[config.mk]
export PLATFORM = asap7
export DESIGN_NAME = lsu_mem_stage_flat
export DESIGN_NICKNAME = d
export VERILOG_FILES = /design/src/rtl/lsu_mem_stage_if.sv /design/src/rtl/lsu_mem_stage.sv /design/src/flat_wrapper.sv
export SDC_FILE = /design/constraint.sdc
export NUM_CORES = 1
export LEC_CHECK = 0
export ABC_AREA = 1
export BUFFER_PORTS_ARGS = -buffer_cell BUFx2_ASAP7_75t_R
export CAP_MARGIN = 40
export CORE_MARGIN = 1
export CORE_UTILIZATION = 45
export CORNER = BC
export DETAILED_ROUTE_END_ITERATION = 10
export GPL_TIMING_DRIVEN = 0
export PLACE_DENSITY = 0.83
export RECOVER_POWER = 25
export SYNTH_ARGS = -nofsm -noshare
export SYNTH_HDL_FRONTEND = slang
export SYNTH_SLANG_ARGS = --single-unit
[constraint.sdc]
# times in ps, capacitances in fF
create_clock -name clk -period 270 [get_ports clk]
set_input_delay 27 -clock clk [delete_from_list [all_inputs] [get_ports clk]]
set_output_delay 27 -clock clk [all_outputs]
set_load 1 [all_outputs]
[src/rtl/lsu_mem_stage_if.sv]
// -----------------------------------------------------------------------------
// lsu_mem_stage_if
// Groups the three handshakes of the load/store memory stage into one bundle:
//   request  : req_valid/req_ready, req_we, req_funct3, req_addr, req_wdata
//   bus      : busReq, busWe, busAddr, busBE, busWData, busRData, busReady
//   response : rsp_valid, rsp_rdata, rsp_err
// Modports:
//   master : the LSU itself (drives bus requests, the response and req_ready)
//   slave  : its environment (control unit issuing requests plus the memory)
// Parameter XLEN must match the XLEN of the lsu_mem_stage it connects to.
// -----------------------------------------------------------------------------
interface lsu_mem_stage_if #(
    parameter int XLEN = 32
);
    localparam int NB = XLEN / 8;

    logic            req_valid;
    logic            req_ready;
    logic            req_we;
    logic [2:0]      req_funct3;
    logic [XLEN-1:0] req_addr;
    logic [XLEN-1:0] req_wdata;

    logic            busReq;
    logic            busWe;
    logic [XLEN-1:0] busAddr;
    logic [NB-1:0]   busBE;
    logic [XLEN-1:0] busWData;
    logic [XLEN-1:0] busRData;
    logic            busReady;

    logic            rsp_valid;
    logic [XLEN-1:0] rsp_rdata;
    logic [1:0]      rsp_err;

    modport master (
        input  req_valid, req_we, req_funct3, req_addr, req_wdata,
        input  busRData, busReady,
        output req_ready,
        output busReq, busWe, busAddr, busBE, busWData,
        output rsp_valid, rsp_rdata, rsp_err
    );

    modport slave (
        output req_valid, req_we, req_funct3, req_addr, req_wdata,
        output busRData, busReady,
        input  req_ready,
        input  busReq, busWe, busAddr, busBE, busWData,
        input  rsp_valid, rsp_rdata, rsp_err
    );
endinterface

[src/rtl/lsu_mem_stage.sv]
// -----------------------------------------------------------------------------
// lsu_mem_stage
// Load/store unit for the memory-access step of a multi-cycle RV core.
// Accepts one request, decodes size/alignment, drives a lane-aligned bus
// transaction that tolerates wait states, extends load data and returns a
// one-cycle response with an error code (00 ok, 01 misaligned, 10 timeout,
// 11 illegal funct3).
// Ports:
//   clk   : rising-edge clock
//   reset : asynchronous, active-low reset
//   bus   : lsu_mem_stage_if.master (request, memory bus and response)
// Parameters:
//   XLEN           : 32 or 64
//   TIMEOUT_CYCLES : ACCESS cycles without busReady before err=10 (2..255)
// Optional feature macro LSU_TIMEOUT_EN: when defined the ACCESS timeout
// counter is built; when undefined ACCESS waits for busReady indefinitely.
// -----------------------------------------------------------------------------
module lsu_mem_stage #(
    parameter int XLEN           = 32,
    parameter int TIMEOUT_CYCLES = 16
) (
    input  logic            clk,
    input  logic            reset,
    lsu_mem_stage_if.master bus
);
    localparam int NB   = XLEN / 8;
    localparam int OFFW = $clog2(NB);

    localparam logic [1:0] ERR_OK  = 2'b00;
    localparam logic [1:0] ERR_MIS = 2'b01;
    localparam logic [1:0] ERR_TO  = 2'b10;
    localparam logic [1:0] ERR_ILL = 2'b11;

    if ((XLEN != 32) && (XLEN != 64)) begin : g_bad_xlen
        $error("lsu_mem_stage: XLEN must be 32 or 64");
    end
    if ((TIMEOUT_CYCLES < 2) || (TIMEOUT_CYCLES > 255)) begin : g_bad_timeout
        $error("lsu_mem_stage: TIMEOUT_CYCLES must be within 2..255");
    end

    typedef enum logic [1:0] {
        IDLE   = 2'd0,
        ACCESS = 2'd1,
        RESP   = 2'd2
    } state_t;

    state_t          state_q,     state_d;
    logic            req_ready_q, req_ready_d;
    logic            bus_req_q,   bus_req_d;
    logic            bus_we_q,    bus_we_d;
    logic [XLEN-1:0] bus_addr_q,  bus_addr_d;
    logic [NB-1:0]   bus_be_q,    bus_be_d;
    logic [XLEN-1:0] bus_wdata_q, bus_wdata_d;
    logic            rsp_valid_q, rsp_valid_d;
    logic [XLEN-1:0] rsp_rdata_q, rsp_rdata_d;
    logic [1:0]      rsp_err_q,   rsp_err_d;
    // Access shape kept for the load-data extraction in ACCESS.
    logic [OFFW-1:0] off_q,       off_d;
    logic [1:0]      size_q,      size_d;
    logic            uns_q,       uns_d;
`ifdef LSU_TIMEOUT_EN
    localparam logic [7:0] TO_LAST = 8'(TIMEOUT_CYCLES - 1);
    logic [7:0]      cnt_q,       cnt_d;
`endif

    logic [OFFW-1:0] req_off_s;
    logic [1:0]      req_size_s;
    logic            req_legal_s;
    logic            req_mis_s;
    logic [3:0]      align_s;
    logic [XLEN-1:0] shifted_s;
    logic [XLEN-1:0] dmask_s;
    logic            sign_s;
    logic [XLEN-1:0] load_data_s;

    function automatic logic [3:0] size_bytes(input logic [1:0] sz);
        logic [3:0] n;
        case (sz)
            2'd0:    n = 4'd1;
            2'd1:    n = 4'd2;
            2'd2:    n = 4'd4;
            default: n = 4'd8;
        endcase
        return n;
    endfunction

    function automatic logic [NB-1:0] lane_mask(input logic [1:0] sz);
        logic [NB-1:0] m;
        for (int i = 0; i < NB; i++) begin
            m[i] = (i < int'(size_bytes(sz)));
        end
        return m;
    endfunction

    function automatic logic [XLEN-1:0] data_mask(input logic [1:0] sz);
        logic [XLEN-1:0] m;
        for (int i = 0; i < NB; i++) begin
            m[8*i +: 8] = {8{(i < int'(size_bytes(sz)))}};
        end
        return m;
    endfunction

    // Double and WU only exist on RV64; unsigned (1xx) codes are load-only.
    function automatic logic funct3_legal(input logic [2:0] f3, input logic we);
        logic ok;
        case (f3)
            3'b000, 3'b001, 3'b010: ok = 1'b1;
            3'b011:                 ok = (XLEN == 64);
            3'b100, 3'b101:         ok = ~we;
            3'b110:                 ok = ~we & (XLEN == 64);
            default:                ok = 1'b0;
        endcase
        return ok;
    endfunction

    // Request decode: lane offset, size, legality and alignment.
    always_comb begin
        req_off_s   = bus.req_addr[OFFW-1:0];
        req_size_s  = bus.req_funct3[1:0];
        req_legal_s = funct3_legal(bus.req_funct3, bus.req_we);
        align_s     = size_bytes(req_size_s) - 4'd1;
        req_mis_s   = |(req_off_s & align_s[OFFW-1:0]);
    end

    // Load path: bring the addressed lane down to bit 0, then sign/zero extend.
    always_comb begin
        shifted_s = bus.busRData >> {off_q, 3'b000};
        dmask_s   = data_mask(size_q);
        case (size_q)
            2'd0:    sign_s = shifted_s[7];
            2'd1:    sign_s = shifted_s[15];
            2'd2:    sign_s = shifted_s[31];
            default: sign_s = shifted_s[XLEN-1];
        endcase
        load_data_s = (shifted_s & dmask_s) | ({XLEN{sign_s & ~uns_q}} & ~dmask_s);
    end

    // Next-state and next-output logic of the IDLE/ACCESS/RESP controller.
    always_comb begin
        state_d     = state_q;
        bus_we_d    = bus_we_q;
        bus_addr_d  = bus_addr_q;
        bus_be_d    = bus_be_q;
        bus_wdata_d = bus_wdata_q;
        rsp_rdata_d = rsp_rdata_q;
        rsp_err_d   = rsp_err_q;
        off_d       = off_q;
        size_d      = size_q;
        uns_d       = uns_q;
`ifdef LSU_TIMEOUT_EN
        cnt_d       = cnt_q;
`endif
        case (state_q)
            IDLE: begin
                if (bus.req_valid) begin
                    off_d  = req_off_s;
                    size_d = req_size_s;
                    uns_d  = bus.req_funct3[2];
                    if (!req_legal_s) begin
                        state_d     = RESP;
                        rsp_err_d   = ERR_ILL;
                        rsp_rdata_d = {XLEN{1'b0}};
                    end else if (req_mis_s) begin
                        state_d     = RESP;
                        rsp_err_d   = ERR_MIS;
                        rsp_rdata_d = {XLEN{1'b0}};
                    end else begin
                        state_d     = ACCESS;
                        bus_we_d    = bus.req_we;
                        bus_addr_d  = {bus.req_addr[XLEN-1:OFFW], {OFFW{1'b0}}};
                        bus_be_d    = lane_mask(req_size_s) << req_off_s;
                        if (bus.req_we) begin
                            bus_wdata_d = (bus.req_wdata & data_mask(req_size_s)) << {req_off_s, 3'b000};
                        end else begin
                            bus_wdata_d = {XLEN{1'b0}};
                        end
                    end
                end else begin
                    state_d = IDLE;
                end
            end
            ACCESS: begin
                if (bus.busReady) begin
                    state_d   = RESP;
                    rsp_err_d = ERR_OK;
                    if (bus_we_q) begin
                        rsp_rdata_d = {XLEN{1'b0}};
                    end else begin
                        rsp_rdata_d = load_data_s;
                    end
                end else begin
`ifdef LSU_TIMEOUT_EN
                    // cnt_q counts wait cycles already spent; this one is the last allowed.
                    if (cnt_q == TO_LAST) begin
                        state_d     = RESP;
                        rsp_err_d   = ERR_TO;
                        rsp_rdata_d = {XLEN{1'b0}};
                    end else begin
                        cnt_d = cnt_q + 8'd1;
                    end
`else
                    state_d = ACCESS;
`endif
                end
            end
            RESP: begin
                state_d = IDLE;
`ifdef LSU_TIMEOUT_EN
                cnt_d   = 8'd0;
`endif
            end
            default: begin
                state_d = IDLE;
            end
        endcase
        // Status outputs are registered copies of the state being entered.
        req_ready_d = (state_d == IDLE);
        bus_req_d   = (state_d == ACCESS);
        rsp_valid_d = (state_d == RESP);
    end

    // State and output registers; reset aborts any transaction in flight.
    always_ff @(posedge clk or negedge reset) begin
        if (!reset) begin
            state_q     <= IDLE;
            req_ready_q <= 1'b1;
            bus_req_q   <= 1'b0;
            bus_we_q    <= 1'b0;
            bus_addr_q  <= {XLEN{1'b0}};
            bus_be_q    <= {NB{1'b0}};
            bus_wdata_q <= {XLEN{1'b0}};
            rsp_valid_q <= 1'b0;
            rsp_rdata_q <= {XLEN{1'b0}};
            rsp_err_q   <= 2'b00;
            off_q       <= {OFFW{1'b0}};
            size_q      <= 2'b00;
            uns_q       <= 1'b0;
`ifdef LSU_TIMEOUT_EN
            cnt_q       <= 8'd0;
`endif
        end else begin
            state_q     <= state_d;
            req_ready_q <= req_ready_d;
            bus_req_q   <= bus_req_d;
            bus_we_q    <= bus_we_d;
            bus_addr_q  <= bus_addr_d;
            bus_be_q    <= bus_be_d;
            bus_wdata_q <= bus_wdata_d;
            rsp_valid_q <= rsp_valid_d;
            rsp_rdata_q <= rsp_rdata_d;
            rsp_err_q   <= rsp_err_d;
            off_q       <= off_d;
            size_q      <= size_d;
            uns_q       <= uns_d;
`ifdef LSU_TIMEOUT_EN
            cnt_q       <= cnt_d;
`endif
        end
    end

    assign bus.req_ready = req_ready_q;
    assign bus.busReq    = bus_req_q;
    assign bus.busWe     = bus_we_q;
    assign bus.busAddr   = bus_addr_q;
    assign bus.busBE     = bus_be_q;
    assign bus.busWData  = bus_wdata_q;
    assign bus.rsp_valid = rsp_valid_q;
    assign bus.rsp_rdata = rsp_rdata_q;
    assign bus.rsp_err   = rsp_err_q;
endmodule

[src/flat_wrapper.sv]
// flat-port wrapper written by rule: the top's interface ports become plain ports
module lsu_mem_stage_flat 
#(
    parameter int XLEN           = 32,
    parameter int TIMEOUT_CYCLES = 16
)
  (clk, reset, bus_req_valid, bus_req_we, bus_req_funct3, bus_req_addr, bus_req_wdata, bus_busRData, bus_busReady, bus_req_ready, bus_busReq, bus_busWe, bus_busAddr, bus_busBE, bus_busWData, bus_rsp_valid, bus_rsp_rdata, bus_rsp_err);
  lsu_mem_stage_if #(.XLEN(XLEN)) bus_i ();
  input  logic clk;
  input  logic reset;
  input wire logic [$bits(bus_i.req_valid)-1:0] bus_req_valid;
  input wire logic [$bits(bus_i.req_we)-1:0] bus_req_we;
  input wire logic [$bits(bus_i.req_funct3)-1:0] bus_req_funct3;
  input wire logic [$bits(bus_i.req_addr)-1:0] bus_req_addr;
  input wire logic [$bits(bus_i.req_wdata)-1:0] bus_req_wdata;
  input wire logic [$bits(bus_i.busRData)-1:0] bus_busRData;
  input wire logic [$bits(bus_i.busReady)-1:0] bus_busReady;
  output wire logic [$bits(bus_i.req_ready)-1:0] bus_req_ready;
  output wire logic [$bits(bus_i.busReq)-1:0] bus_busReq;
  output wire logic [$bits(bus_i.busWe)-1:0] bus_busWe;
  output wire logic [$bits(bus_i.busAddr)-1:0] bus_busAddr;
  output wire logic [$bits(bus_i.busBE)-1:0] bus_busBE;
  output wire logic [$bits(bus_i.busWData)-1:0] bus_busWData;
  output wire logic [$bits(bus_i.rsp_valid)-1:0] bus_rsp_valid;
  output wire logic [$bits(bus_i.rsp_rdata)-1:0] bus_rsp_rdata;
  output wire logic [$bits(bus_i.rsp_err)-1:0] bus_rsp_err;
  assign bus_i.req_valid = bus_req_valid;
  assign bus_i.req_we = bus_req_we;
  assign bus_i.req_funct3 = bus_req_funct3;
  assign bus_i.req_addr = bus_req_addr;
  assign bus_i.req_wdata = bus_req_wdata;
  assign bus_i.busRData = bus_busRData;
  assign bus_i.busReady = bus_busReady;
  assign bus_req_ready = bus_i.req_ready;
  assign bus_busReq = bus_i.busReq;
  assign bus_busWe = bus_i.busWe;
  assign bus_busAddr = bus_i.busAddr;
  assign bus_busBE = bus_i.busBE;
  assign bus_busWData = bus_i.busWData;
  assign bus_rsp_valid = bus_i.rsp_valid;
  assign bus_rsp_rdata = bus_i.rsp_rdata;
  assign bus_rsp_err = bus_i.rsp_err;
  lsu_mem_stage #(.XLEN(XLEN), .TIMEOUT_CYCLES(TIMEOUT_CYCLES)) u_core (.clk(clk), .reset(reset), .bus(bus_i));
endmodule
* Yosys cells after proc, flatten, opt, wreduce, memory -nomap -nowiden
Index checks and enable logic that the tools add are counted.
** Word-level totals
- Logic and storage cells :: 95
- Bits of input ports :: 104
- Bits in registers :: 111
- Output and inout bits :: 106
** Operators by class
- Order comparisons :: 12
- Eq/ne operators :: 14
- Bitwise gates (word level) :: 10
- Shifts and indexed selects :: 3
- Add/subtract/negate cells :: 1
- Multiplexer cells :: 30
- Reduce and logical (&&, ||, !) cells :: 12
** Operators by type and width (number)
- two-way mux 32 bit :: 6
- AND 32 bit :: 3
- case mux 32 bit (2 select lines) :: 1
- two-way mux 4 bit :: 9
- inverter 32 bit :: 1
- OR 32 bit :: 1
- << shifter 32 x 5 -> 32 bit :: 1
- right shift 32 x 5 -> 32 bit :: 1
- < comparator 1 x 4 -> 1 bit (first input constant) :: 6
- < comparator 2 x 4 -> 1 bit (first input constant) :: 6
- case mux 4 bit (3 select lines) :: 2
- two-way mux 2 bit :: 8
- == test 2 x 1 -> 1 bit (second input constant) :: 4
- zero test 2 bit :: 4
- case mux 2 bit (2 select lines) :: 2
- AND reduction 4 bit :: 2
- == test 2 bit (second input constant) :: 3
- == test 3 bit (second input constant) :: 2
- != test 2 bit (second input constant) :: 2
- case mux 1 bit (2 select lines) :: 2
- OR reduction 2 bit :: 2
- << shifter 4 x 2 -> 4 bit :: 1
- == test 3 x 1 -> 1 bit (second input constant) :: 1
- == test 3 x 2 -> 1 bit (second input constant) :: 1
- other kinds (9) :: 11

* Longest topological paths before layout
- Depth in word-level cells :: 13
- Mapped depth :: 10

* Worst setup path after synthesis
Ideal clock, no wire load.
- Path type :: register -> register
- Start :: register u_core.size_q[1]
- End :: register u_core.rsp_rdata_q[21], in the netlist u_core.bus.rsp_rdata[21]
- Data required time :: 254.7 ps
- Path buffers :: 3
- Arrival time :: 186.4 ps
- Slack :: 68.3 ps
- Cell stages (with the launch flop) :: 9
- Cells stage by stage :: DFFASRHQNx1 -> BUFx3 -> AND2x2 -> BUFx3 -> AOI21x1 -> AOI21x1 -> BUFx3 -> AOI21x1 -> OAI21x1
** Between the ends
- Longest elaborated chain between the ends :: 9
** Ends and longest elaborated chain
- start: declaration :: RTL line lsu_mem_stage.sv:59 : logic [1:0] size_q, size_d;
- start signal: assignment :: RTL line lsu_mem_stage.sv:253 : size_q <= size_d;
- == test 2 bit, or another cell as far along :: RTL line lsu_mem_stage.sv:78 : case (sz)
- case mux 4 bit (3 select lines) :: RTL line lsu_mem_stage.sv:78
- < comparator 2 x 4 -> 1 bit :: RTL line lsu_mem_stage.sv:98 : m[8*i +: 8] = {8{(i < int'(size_bytes(sz)))}};
- inverter 32 bit :: RTL line lsu_mem_stage.sv:135 : load_data_s = (shifted_s & dmask_s) | ({XLEN{sign_s & ~uns_q}} & ~dmask_s);
- AND 32 bit :: RTL line lsu_mem_stage.sv:135
- OR 32 bit (*) :: RTL line lsu_mem_stage.sv:135
- two-way mux 32 bit (*) :: RTL line lsu_mem_stage.sv:186 : if (bus_we_q) begin
- two-way mux 32 bit (*) :: RTL line lsu_mem_stage.sv:183 : if (bus.busReady) begin
- case mux 32 bit (2 select lines) (*) :: RTL line lsu_mem_stage.sv:153 : case (state_q)
- end signal: assignment :: RTL line lsu_mem_stage.sv:233 : rsp_rdata_q <= {XLEN{1'b0}};
- end signal: assignment :: RTL line lsu_mem_stage.sv:250 : rsp_rdata_q <= rsp_rdata_d;
- end: declaration :: RTL line lsu_mem_stage.sv:55 : logic [XLEN-1:0] rsp_rdata_q, rsp_rdata_d;
Every way passes the cells marked *; elsewhere a longest branch is shown, timed or not. The select of a mux whose other input is x is not followed.
A chain may end at the register's enable or synchronous reset.

* Worst setup path in the final report
- Start :: register u_core.size_q[1]
- End :: register u_core.rsp_rdata_q[24], in the netlist u_core.bus.rsp_rdata[24]
Same word-level chain as after synthesis.

==> qor.csv <==
metric,value,unit
cts.path.max_buffers,2,
areaGrowthSynthToFinish,29.8,%
syn_inst,738,
postCtsSetupBuffers,0,
n_fill_cell,1113,
routedWlPerCell,1.94,microns
hold_viol_final,1,
path_max_fanout,10,
die-area,274,sq um
ys_seq_elements,109,
critical_path_class,reg -> reg,
crit_family,buffers and inverters,
cts-root-buf,BUFx4,
yosysTopAreaCell,DFFASRHQNx1,
grt_pass1_wl,3720,microns
grt_pass1_vias,7332,
drc,0,
rsz0062_at_grt,no,
synth.top_cell.area_share,0.433,
utilization,0.595,
powerDensity,16100,nW/um^2
track_usage,0.104,
grt_max_degree,43,
layout_common_cells,"BUFx2 (293), INVx1 (118), AO21x1 (110)",
synth_area_leaders,"DFFASRHQNx1 (43%), AO21x1 (10%), AND3x1 (6.3%), NAND2x1 (6.1%), OAI21x1 (5.6%)",
worst_setup_path_end_kind,register,
fin_skew,4.13,ps
syn_area,95.4,sq um
path_buf_inv,3,
status,"complete, but fails checks",
syn_area_per_cell,0.129,sq um
slew-limit-headroom,0.537,
place_inst,1160,
post-route-period-util,0.816,
start_util,0.459,
r2r-end,u_core.bus.rsp_rdata[24],
min_period,220,ps
violations,negative hold slack,
critical_path_required,307,ps
drt_pass1_iterations,4,
final_max_slew_viol_count,0,
gp_congestion,0.587,
ys_types,25,
r2r_cells,8,
fin_cells,1223,
cts_buffers,9,
grt_overflow,0,
max_stage_delay,52,ps
whs,-1.54,ps
drive_gt1_frac,0.353,
wl_m3,1160,microns
clk_pin_slew,26,ps
clk_latency,51,ps
ff2ff_setup_slack,50,ps
worst_pin_slew,148,ps
start_kind,register,
layout_commonest_cell,BUFx2,
crit_arrival,257,ps
finalSetupViolations,0,
wl_m4,291,microns
ant_nets,0,
pre_cts_ws,56.2,ps
drtIter0Drc,140,
viasPerCell,6.58,
drt_wl_total,2380,microns
io_pins,210,
crit_path_top_delay_cell,DFFASRHQNx1,
cts_tree,built,
tns,0,ps
cts.sinks,109,
layout.nets,1216,
postLayoutSetupSlackWorst,49.6,ps
fmax,4540,MHz
dpl_cell_area,119,sq um
ys_warn_count,1,
fin_area,124,sq um
wl_m2,811,microns
min-delay-path-class,in -> async,
fp-row-count,53,
num_vias,8048,
htree_num_levels,3,
die_h,16.6,microns
core,208,sq um
portBuffers,205,
dpl.hpwl,1870,microns
diodes,0,
r2r-start,u_core.size_q[1],
cap_violations,0,
leakage,60.0,nW
seq_area_frac_synth,0.433,
ir_worst_vdd,5930,uV
crit_chain,BUFx3 -> AND2x2 -> BUFx3 -> AOI21x1 -> AOI21x1 -> BUFx3 -> AOI21x1 -> OAI21x1,
die_w,16.6,microns
-- power breakdown --
| part | switching (mW) | internal [mW] |
|---|---|---|
| Clock | 0.227 | 0.103 |
| Combinational | 0.535 | 0.434 |
| Sequential | 0.0583 | 0.633 |
| Total | 0.820 | 1.17 |
-- through the flow --
stage / hold slack (ps) / power [mW]
floorplan: 1.21 / 1.39
global placement: 38.6 / 1.65
detailed placement: 38.5 / 1.66
CTS: 0.00380 / 2.00
global route: -0.718 / 2.07
finish: -1.54 / 1.99
-- cell families (layout without fill, tap and decap cells) --
| logic type | count (synthesis) | in the layout | share of synthesized area |
|---|---|---|---|
| AND/OR/NAND/NOR | 212 | 212 | 0.198 |
| AO/OA/AOI/OAI | 235 | 235 | 0.263 |
| buffers and inverters | 180 | 450 | 0.105 |
| other | 2 | 111 | 0.000917 |
| flip-flops | 109 | 109 | 0.433 |
-- Yosys cell counts, drive strengths merged --
cell type and count:
AO31 1, AO22 2, NAND2 69, AO21 111, AOI21 34, AOI211 2, AND2 41, TIELO 1
OA21 6, INV 123, TIEHI 1, NOR2 33, OAI22 25, DFFASRHQN 109, OAI21 46, BUF 57
OA211 8, AND3 69
-- state kept, by name, summed over array words and instances, names as in the netlist --
signal                cells
u_core.size_q             2
u_core.bus.busAddr       30
u_core.bus.busReq         1
u_core.bus.rsp_rdata     32
u_core.bus.busWe          1
u_core.off_q              2
u_core.bus.req_ready      1
u_core.bus.busWData      32
u_core.uns_q              1
u_core.bus.rsp_valid      1
u_core.bus.rsp_err        2
u_core.bus.busBE          4
-- worst max-delay path by stage --
| stage | start | end | slack (ps) | cells after the start |
|---|---|---|---|---|
| 3_3_place_gp | reset | u_core.bus.req_ready | 41 | 1 |
| 5_1_grt | u_core.size_q[1] | u_core.bus.rsp_rdata[24] | 46 | 8 |
| 6_report | u_core.size_q[1] | u_core.bus.rsp_rdata[24] | 50 | 8 |
| 4_1_cts | u_core.size_q[1] | u_core.bus.rsp_rdata[24] | 53 | 8 |
| 3_5_place_dp | u_core.size_q[1] | u_core.bus.rsp_rdata[12] | 56 | 8 |
| 2_1_floorplan | u_core.size_q[1] | u_core.bus.rsp_rdata[21] | 68 | 8 |
-- timing repair --
| action | CTS | global route |
|---|---|---|
| hold endpoints to repair | 74 | 2 |
| gates resized for setup | 0 | 0 |
| hold buffers | 45 | 2 |
| endpoints found under the setup margin | 0 | 0 |
-- layout make-up --
| cell class | count | area (sq um) | share of cell area |
|---|---|---|---|
| Sequential cell | 109 | 41.3 | 0.334 |
| Buffer | 57 | 4.53 | 0.0366 |
| Inverter | 123 | 5.48 | 0.0443 |
| Timing Repair Buffer | 254 | 18.5 | 0.150 |
| Clock buffer | 9 | 0.919 | 0.00742 |
| Clock inverter | 7 | 1.12 | 0.00907 |
| Tap cell | 106 | 3.09 | 0.0250 |
| Multi-Input combinational cell | 447 | 43.9 | 0.355 |
| Tie cell | 111 | 4.86 | 0.0392 |
-- metal layers --
metal,vias to the layer above,GRT usage,part of all wire
M1,3014,-,-
M2,4252,0.236,0.34
M3,653,0.206,0.49
M4,129,0.0352,0.12
M5,0,0.0350,0.048
M6,0,0,0
M7,-,0,0
Power figures use the tool's default switching activity.
